File: config.mk
export PLATFORM = asap7
export DESIGN_NAME = uart_fifo_core
export DESIGN_NICKNAME = d
export VERILOG_FILES = /design/src/rtl/uart_fifo_core.sv
export SDC_FILE = /design/constraint.sdc
export NUM_CORES = 1
export LEC_CHECK = 0
export BUFFER_PORTS_ARGS = -buffer_cell BUFx4_ASAP7_75t_R
export CAP_MARGIN = 20
export CORE_MARGIN = 2
export CORE_UTILIZATION = 57
export CORNER = BC
export DETAILED_ROUTE_END_ITERATION = 12
export GPL_TIMING_DRIVEN = 1
export PLACE_DENSITY = 0.78
export SYNTH_ARGS = -nofsm -noshare
export SYNTH_HDL_FRONTEND = slang
export SYNTH_SLANG_ARGS = --single-unit
File: constraint.sdc
# times in ps, capacitances in fF
create_clock -name sysclk -period 340 [get_ports sysclk]
set_clock_uncertainty 15 [all_clocks]
set_input_delay 68 -clock sysclk [delete_from_list [all_inputs] [get_ports sysclk]]
set_output_delay 68 -clock sysclk [all_outputs]
set_load 0.5 [all_outputs]
File: src/rtl/uart_fifo_core.sv
// Full-duplex UART with TX/RX FIFOs, runtime parity/stop-bit config and one-cycle error pulses.
// Define UART_LOOPBACK_EN to add loopback_i, which feeds the TX bit into the RX path and idles tx_o.
module uart_fifo_core #(
  parameter int N       = 8,
  parameter int PSCALER = 1,
  parameter int DIV     = 10,
  parameter int FIFO_AW = 4
) (
  input  logic               sysclk,
  input  logic               reset_n,
`ifdef UART_LOOPBACK_EN
  input  logic               loopback_i,
`endif
  input  logic               parity_en_i,
  input  logic               parity_odd_i,
  input  logic               stop2_i,
  input  logic               tx_valid_i,
  input  logic [N-1:0]       tx_data_i,
  output logic               tx_ready_o,
  output logic               tx_o,
  output logic               tx_busy_o,
  output logic [FIFO_AW:0]   tx_level_o,
  input  logic               rx_i,
  output logic               rx_valid_o,
  output logic [N-1:0]       rx_data_o,
  input  logic               rx_ready_i,
  output logic [FIFO_AW:0]   rx_level_o,
  output logic               rx_parity_err_o,
  output logic               rx_frame_err_o,
  output logic               rx_overrun_o
);
  localparam int DEPTH     = 2 ** FIFO_AW;
  localparam int BIT_T     = PSCALER * DIV;
  localparam int HALF_LOAD = BIT_T - BIT_T / 2;
  localparam logic [15:0] PRE_LAST = 16'(PSCALER - 1);
  localparam logic [15:0] DIV_LAST = 16'(DIV - 1);
  localparam logic [15:0] HALF_PRE = 16'(HALF_LOAD % PSCALER);
  localparam logic [15:0] HALF_DIV = 16'(HALF_LOAD / PSCALER);
  localparam logic [FIFO_AW:0] FULL = (FIFO_AW + 1)'(DEPTH);
  localparam logic [3:0] LAST_BIT = 4'(N - 1);

  typedef enum logic [2:0] {TX_IDLE, TX_START, TX_DATA, TX_PARITY, TX_STOP} tx_state_e;
  typedef enum logic [2:0] {RX_IDLE, RX_START, RX_DATA, RX_PARITY, RX_STOP, RX_WAIT_HIGH} rx_state_e;

  logic [N-1:0]       txf_mem_q [DEPTH];
  logic [N-1:0]       rxf_mem_q [DEPTH];
  logic [FIFO_AW-1:0] txf_wr_q, txf_wr_d, txf_rd_q, txf_rd_d;
  logic [FIFO_AW-1:0] rxf_wr_q, rxf_wr_d, rxf_rd_q, rxf_rd_d;
  logic [FIFO_AW:0]   txf_lvl_q, txf_lvl_d, rxf_lvl_q, rxf_lvl_d;
  logic               txf_push, txf_pop, txf_nonempty, rxf_push, rxf_pop, rxf_ready;

  logic [15:0] tx_pre_q, tx_pre_d, tx_div_q, tx_div_d;
  logic [15:0] rx_pre_q, rx_pre_d, rx_div_q, rx_div_d;
  logic        tx_tick, rx_tick, tx_restart, rx_restart;

  tx_state_e   tx_state_q, tx_state_d;
  logic [N-1:0] tx_shift_q, tx_shift_d;
  logic [3:0]  tx_cnt_q, tx_cnt_d;
  logic        tx_par_en_q, tx_par_en_d, tx_par_bit_q, tx_par_bit_d;
  logic        tx_stop2_q, tx_stop2_d, tx_bit_q, tx_bit_d, tx_load;

  rx_state_e   rx_state_q, rx_state_d;
  logic [N-1:0] rx_shift_q, rx_shift_d;
  logic [3:0]  rx_cnt_q, rx_cnt_d;
  logic        rx_par_en_q, rx_par_en_d, rx_par_odd_q, rx_par_odd_d;
  logic        rx_par_bad_q, rx_par_bad_d;
  logic        rx_sync1_q, rx_sync2_q, rx_prev_q, rx_src;
  logic        rx_push, rx_par_err, rx_frame_err;

`ifdef UART_LOOPBACK_EN
  assign rx_src = loopback_i ? tx_bit_q : rx_i;
  assign tx_o   = loopback_i ? 1'b1 : tx_bit_q;
`else
  assign rx_src = rx_i;
  assign tx_o   = tx_bit_q;
`endif

  assign tx_ready_o   = (txf_lvl_q != FULL);
  assign txf_nonempty = (txf_lvl_q != '0);
  assign txf_push     = tx_valid_i && tx_ready_o;
  assign txf_pop      = tx_load;
  assign tx_level_o   = txf_lvl_q;
  assign tx_busy_o    = (tx_state_q != TX_IDLE) || txf_nonempty;

  assign rxf_ready       = (rxf_lvl_q != FULL);
  assign rx_valid_o      = (rxf_lvl_q != '0);
  assign rxf_pop         = rx_valid_o && rx_ready_i;
  assign rxf_push        = rx_push && rxf_ready;
  assign rx_data_o       = rx_valid_o ? rxf_mem_q[rxf_rd_q] : '0;
  assign rx_level_o      = rxf_lvl_q;
  assign rx_parity_err_o = rx_par_err;
  assign rx_frame_err_o  = rx_frame_err;
  assign rx_overrun_o    = rx_push && !rxf_ready;

  assign tx_tick = (tx_pre_q == PRE_LAST) && (tx_div_q == DIV_LAST);
  assign rx_tick = (rx_pre_q == PRE_LAST) && (rx_div_q == DIV_LAST);

  always_comb begin
    txf_wr_d  = txf_wr_q + FIFO_AW'(txf_push);
    txf_rd_d  = txf_rd_q + FIFO_AW'(txf_pop);
    txf_lvl_d = txf_lvl_q + (FIFO_AW + 1)'(txf_push) - (FIFO_AW + 1)'(txf_pop);
    rxf_wr_d  = rxf_wr_q + FIFO_AW'(rxf_push);
    rxf_rd_d  = rxf_rd_q + FIFO_AW'(rxf_pop);
    rxf_lvl_d = rxf_lvl_q + (FIFO_AW + 1)'(rxf_push) - (FIFO_AW + 1)'(rxf_pop);
  end

  // Prescaler feeds the divider; RX restarts half a bit in so every sample lands mid-bit.
  always_comb begin
    tx_pre_d = (tx_pre_q == PRE_LAST) ? '0 : tx_pre_q + 16'd1;
    tx_div_d = tx_div_q;
    if (tx_pre_q == PRE_LAST) tx_div_d = (tx_div_q == DIV_LAST) ? '0 : tx_div_q + 16'd1;
    if (tx_restart) begin
      tx_pre_d = '0;
      tx_div_d = '0;
    end
    rx_pre_d = (rx_pre_q == PRE_LAST) ? '0 : rx_pre_q + 16'd1;
    rx_div_d = rx_div_q;
    if (rx_pre_q == PRE_LAST) rx_div_d = (rx_div_q == DIV_LAST) ? '0 : rx_div_q + 16'd1;
    if (rx_restart) begin
      rx_pre_d = HALF_PRE;
      rx_div_d = HALF_DIV;
    end
  end

  always_comb begin
    tx_state_d   = tx_state_q;
    tx_shift_d   = tx_shift_q;
    tx_cnt_d     = tx_cnt_q;
    tx_par_en_d  = tx_par_en_q;
    tx_par_bit_d = tx_par_bit_q;
    tx_stop2_d   = tx_stop2_q;
    tx_load      = 1'b0;
    case (tx_state_q)
      TX_IDLE:   if (txf_nonempty) tx_load = 1'b1;
      TX_START:  if (tx_tick) begin
                   tx_state_d = TX_DATA;
                   tx_cnt_d   = '0;
                 end
      TX_DATA:   if (tx_tick) begin
                   tx_shift_d = tx_shift_q >> 1;
                   if (tx_cnt_q == LAST_BIT) begin
                     tx_state_d = tx_par_en_q ? TX_PARITY : TX_STOP;
                     tx_cnt_d   = '0;
                   end else begin
                     tx_cnt_d = tx_cnt_q + 4'd1;
                   end
                 end
      TX_PARITY: if (tx_tick) tx_state_d = TX_STOP;
      TX_STOP:   if (tx_tick) begin
                   if (tx_stop2_q && tx_cnt_q == 4'd0) tx_cnt_d = 4'd1;
                   else if (txf_nonempty) tx_load = 1'b1;
                   else tx_state_d = TX_IDLE;
                 end
      default:   tx_state_d = TX_IDLE;
    endcase
    // A new frame snapshots data and line config so mid-frame config changes cannot corrupt it.
    if (tx_load) begin
      tx_state_d   = TX_START;
      tx_shift_d   = txf_mem_q[txf_rd_q];
      tx_cnt_d     = '0;
      tx_par_en_d  = parity_en_i;
      tx_par_bit_d = (^txf_mem_q[txf_rd_q]) ^ parity_odd_i;
      tx_stop2_d   = stop2_i;
    end
    tx_restart = tx_load;
    case (tx_state_q)
      TX_START:  tx_bit_d = 1'b0;
      TX_DATA:   tx_bit_d = tx_shift_q[0];
      TX_PARITY: tx_bit_d = tx_par_bit_q;
      default:   tx_bit_d = 1'b1;
    endcase
  end

  always_comb begin
    rx_state_d   = rx_state_q;
    rx_shift_d   = rx_shift_q;
    rx_cnt_d     = rx_cnt_q;
    rx_par_en_d  = rx_par_en_q;
    rx_par_odd_d = rx_par_odd_q;
    rx_par_bad_d = rx_par_bad_q;
    rx_restart   = 1'b0;
    rx_push      = 1'b0;
    rx_par_err   = 1'b0;
    rx_frame_err = 1'b0;
    case (rx_state_q)
      RX_IDLE:      if (rx_prev_q && !rx_sync2_q) begin
                      rx_restart   = 1'b1;
                      rx_state_d   = RX_START;
                      rx_par_en_d  = parity_en_i;
                      rx_par_odd_d = parity_odd_i;
                      rx_par_bad_d = 1'b0;
                    end
      RX_START:     if (rx_tick) begin
                      rx_state_d = rx_sync2_q ? RX_IDLE : RX_DATA;
                      rx_cnt_d   = '0;
                    end
      RX_DATA:      if (rx_tick) begin
                      rx_shift_d = {rx_sync2_q, rx_shift_q[N-1:1]};
                      if (rx_cnt_q == LAST_BIT) rx_state_d = rx_par_en_q ? RX_PARITY : RX_STOP;
                      else rx_cnt_d = rx_cnt_q + 4'd1;
                    end
      RX_PARITY:    if (rx_tick) begin
                      rx_par_bad_d = rx_sync2_q ^ (^rx_shift_q) ^ rx_par_odd_q;
                      rx_state_d   = RX_STOP;
                    end
      RX_STOP:      if (rx_tick) begin
                      if (!rx_sync2_q) begin
                        rx_frame_err = 1'b1;
                        rx_state_d   = RX_WAIT_HIGH;
                      end else begin
                        rx_push    = 1'b1;
                        rx_par_err = rx_par_bad_q;
                        rx_state_d = RX_IDLE;
                      end
                    end
      RX_WAIT_HIGH: if (rx_sync2_q) rx_state_d = RX_IDLE;
      default:      rx_state_d = RX_IDLE;
    endcase
  end

  always_ff @(posedge sysclk) begin
    if (txf_push) txf_mem_q[txf_wr_q] <= tx_data_i;
    if (rxf_push) rxf_mem_q[rxf_wr_q] <= rx_shift_q;
  end

  always_ff @(posedge sysclk or negedge reset_n) begin
    if (!reset_n) begin
      txf_wr_q <= '0; txf_rd_q <= '0; txf_lvl_q <= '0;
      rxf_wr_q <= '0; rxf_rd_q <= '0; rxf_lvl_q <= '0;
      tx_pre_q <= '0; tx_div_q <= '0; rx_pre_q <= '0; rx_div_q <= '0;
      tx_state_q <= TX_IDLE; tx_shift_q <= '0; tx_cnt_q <= '0;
      tx_par_en_q <= 1'b0; tx_par_bit_q <= 1'b0; tx_stop2_q <= 1'b0; tx_bit_q <= 1'b1;
      rx_state_q <= RX_IDLE; rx_shift_q <= '0; rx_cnt_q <= '0;
      rx_par_en_q <= 1'b0; rx_par_odd_q <= 1'b0; rx_par_bad_q <= 1'b0;
      rx_sync1_q <= 1'b1; rx_sync2_q <= 1'b1; rx_prev_q <= 1'b1;
    end else begin
      txf_wr_q <= txf_wr_d; txf_rd_q <= txf_rd_d; txf_lvl_q <= txf_lvl_d;
      rxf_wr_q <= rxf_wr_d; rxf_rd_q <= rxf_rd_d; rxf_lvl_q <= rxf_lvl_d;
      tx_pre_q <= tx_pre_d; tx_div_q <= tx_div_d; rx_pre_q <= rx_pre_d; rx_div_q <= rx_div_d;
      tx_state_q <= tx_state_d; tx_shift_q <= tx_shift_d; tx_cnt_q <= tx_cnt_d;
      tx_par_en_q <= tx_par_en_d; tx_par_bit_q <= tx_par_bit_d; tx_stop2_q <= tx_stop2_d;
      tx_bit_q <= tx_bit_d;
      rx_state_q <= rx_state_d; rx_shift_q <= rx_shift_d; rx_cnt_q <= rx_cnt_d;
      rx_par_en_q <= rx_par_en_d; rx_par_odd_q <= rx_par_odd_d; rx_par_bad_q <= rx_par_bad_d;
      rx_sync1_q <= rx_src; rx_sync2_q <= rx_sync1_q; rx_prev_q <= rx_sync2_q;
    end
  end
endmodule

==> flow_summary.ini <==
[die]
die_h_um = 26.1
die_area_sq_um = 680
chipWidth_um = 26.1
core_area_sq_um = 482
ios = 41
rows = 81
start_util = 0.577

[final_layout]
nets = 2263
nFillCells = 2396
final_area_sq_um = 303
area_growth_pct = 8.96
layout-drive-gt1-share = 0.286
diodes = 0
final_common_cell = DFFHQNx1
mostFrequentLayoutCells = DFFHQNx1, NAND2x1, INVx1
postLayoutCoreUtil = 0.629

[synthesis]
synth_comb_area_leader = simple AND/OR/NAND/NOR gates
yosys_warnings = 1
synth.top_cell.area_share = 0.268
synthArstFlopShare = 0.337
synth.distinct_cells = 33
synth_area_per_cell_sq_um = 0.133
ys_seq_area_frac = 0.446
synthCells = 2086
ys_ff_latch = 386
synth_xor_area_frac = 0.0393
synth.area.top_cells = DFFHQNx1, DFFASRHQNx1, NAND2x1
synthAdderAreaFrac = 0.00147
synth_compound_area_frac = 0.189
ys.flop_type = DFFHQNx1
synth_top_area_cell = DFFHQNx1
synthSimpleGateAreaFrac = 0.258
netlist_area_sq_um = 278

[critical_path]
cp-end-kind = output pin
required_ps = 257
path_buf_inv = 4
critical-path-top-delay-family = buffers and inverters
max_stage_delay_ps = 49
cp_slowest_cell = DFFASRHQNx1
r2r_end = tx_level_o[4]$_DFF_PN0_
path_cells = BUFx6f > BUFx6f > BUFx16f > OA211x2 > OR3x1 > AND3x1 > OA21x2 > BUFx6f
rr_worst_depth = 13
reg2reg_slack_ps = 0.4
crit_arrival_ps = 265
worstSetupStartpointType = register
critical_path_class = reg -> out
path_common_cell = BUFx6f
cp_max_fo = 8
rr_startpoint = tx_div_q[7]$_DFFE_PN0P_

[power_and_ir_drop]
power_density_mw_per_mm2 = 22000
p_int_w = 0.00450
finalPower_w = 0.00666
p_leak_nw = 196
p_switching_w = 0.00216
sw_frac_of_total = 0.325
peakVddDrop_v = 0.0127
p_comb_frac = 0.413
seq_power_share = 0.392
power_frac_clock = 0.194

[sta]
finalWorstSetupSlack_ps = -8.06
fmax_mhz = 2870
relSlewSlack = 0.392
worst_slew_pin_slew_ps = 194
fin_crit_ps = 348
finalSetupViolCount = 11
rsz0062_at_grt = true
setup_tns_ps = -61.0
hold_violations = 0
fin_crit_sh = 1.02
slew_viol_final = 0

[cts]
cts_buffers = 21
clock_sinks = 386
clk_latency_ps = 71
cts.reportedPaths.clkPinSlew_ps = 14
h-tree-depth = 1
root_buffer = BUFx8
cts_buffer_depth = 3
cts_tree = built

[hold_path]
holdPathEnd = tx_par_en_q$_DFFE_PN0P_
hold_start = parity_en_i
worstHoldPathCells = 2
hold_class = in -> reg

[placed_design]
port_buffers = 40
hpwl_um = 3390
placed_area_sq_um = 290
gp_congestion = 0.570
dp_slack_ps = -0.190

[routing]
drc = 0
ant_nets = 0
wl_m2_um = 1930
wl_m4_um = 403
wl_m3_um = 2710
viasPerCell = 7.52
dr_total_vias = 18200
detail_route.wl_per_cell_um = 2.12
drt-initial-drc-count = 491
dr.pass1.iters = 4
wl_um = 5140

[outcome]
outcome = complete, but fails checks
violations = negative setup slack

[global_route]
grt_max_degree = 84
grt_pass1_vias = 16500
grt_first_pass_wirelength_um = 8170
grtUsageTotal = 0.0888
gr-total-overflow = 0

[flow_run]
max_cap_viol_count = 0
[metrics by stage]
step / std cells / hold WS, ps
finish: 2421 / 5.71
detailed placement: 2357 / 18.3
CTS: 2415 / 2.66
global placement: 2357 / 16.4
global route: 2421 / 2.67
floorplan: 2215 / 15.8
[flip-flops by register name, summed over array words and instances, names as in the netlist, 4 cells and up]
name / cells
tx_pre_q: 16
txf_rd_q: 4
rxf_wr_q: 4
rx_div_q: 16
txf_wr_q: 4
txf_mem_q: 128
tx_div_q: 16
rx_level_o: 5
rx_cnt_q: 4
rx_shift_q: 8
rxf_rd_q: 4
rxf_mem_q: 128
tx_cnt_q: 4
tx_shift_q: 8
tx_level_o: 5
rx_pre_q: 16
[synth_stat cells, types with 3 or more instances]
library cell    n
AND2x2        139
AND2x4          6
AND3x1         96
AND4x1         26
AND5x1         10
AO21x1        155
AO221x1         3
AO22x1          5
AOI21x1        83
BUFx2         124
BUFx3           9
DFFASRHQNx1   130
DFFHQNx1      256
INVx1         193
NAND2x1       249
NOR2x1        143
OA211x2       128
OA21x2         96
OA33x2          4
OAI21x1        23
OR2x2          26
OR3x1          84
OR4x1          21
XNOR2x2        43
XOR2x2         24
[metal layers]
layer  vias up  track usage  share of wire
M3         875        0.197           0.53
M6           0            0              0
M5           0       0.0118          0.019
M2       10200        0.209           0.38
M7           -            0              0
M1        7091            -              -
M4          80       0.0111          0.078
[cell type report]
type	count	area, sq um	area share
Multi-Input combinational cell	1373	136	0.449
Sequential cell	386	124	0.409
Timing Repair Buffer	140	15.4	0.0508
Inverter	193	8.44	0.0279
Clock buffer	31	8.27	0.0273
Tie cell	130	5.69	0.0188
Tap cell	162	4.72	0.0156
Clock inverter	6	0.467	0.00154
[worst max path at each step]
stage,start,to,cells past startpoint
global placement,tx_div_q[14]$_DFFE_PN0P_,tx_level_o[4]$_DFF_PN0_,13
floorplan,tx_div_q[7]$_DFFE_PN0P_,tx_level_o[4]$_DFF_PN0_,14
finish,rxf_rd_q[1]$_DFF_PN0_,rx_data_o[4],8
CTS,rxf_rd_q[1]$_DFF_PN0_,rx_data_o[4],8
global route,rxf_rd_q[1]$_DFF_PN0_,rx_data_o[4],8
detailed placement,tx_div_q[7]$_DFFE_PN0P_,tx_level_o[4]$_DFF_PN0_,13
[logic make-up after synthesis]
kind of cell,count (synthesis)
AND/OR/NAND/NOR,804
AO/OA/AOI/OAI,499
flip-flops,386
buffers and inverters,326
XOR/XNOR,68
other,1
adder cells (fa/ha/maj),2
[power groups by stage]
| stage | Combinational [W] | Sequential [W] | Clock (W) |
|---|---|---|---|
| floorplan | 0.00224 | 0.00261 | 0 |
| global placement | 0.00254 | 0.00266 | 0 |
| detailed placement | 0.00257 | 0.00267 | 0 |
| CTS | 0.00276 | 0.00262 | 0.00130 |
| global route | 0.00286 | 0.00264 | 0.00134 |
| finish | 0.00276 | 0.00261 | 0.00129 |
[timing repair]
| action | 4_1_cts | 5_1_grt |
|---|---|---|
| endpoints found under the setup margin | 13 | 16 |
| resized for setup | 35 | 3 |
| endpoints found under the hold margin | 1 | 0 |
| gates cloned | 7 | 0 |
| hold buffers | 2 | 0 |
| pin swaps | 43 | 19 |
| setup buffers | 12 | 7 |
No activity file was read; power rests on OpenSTA's default activity.
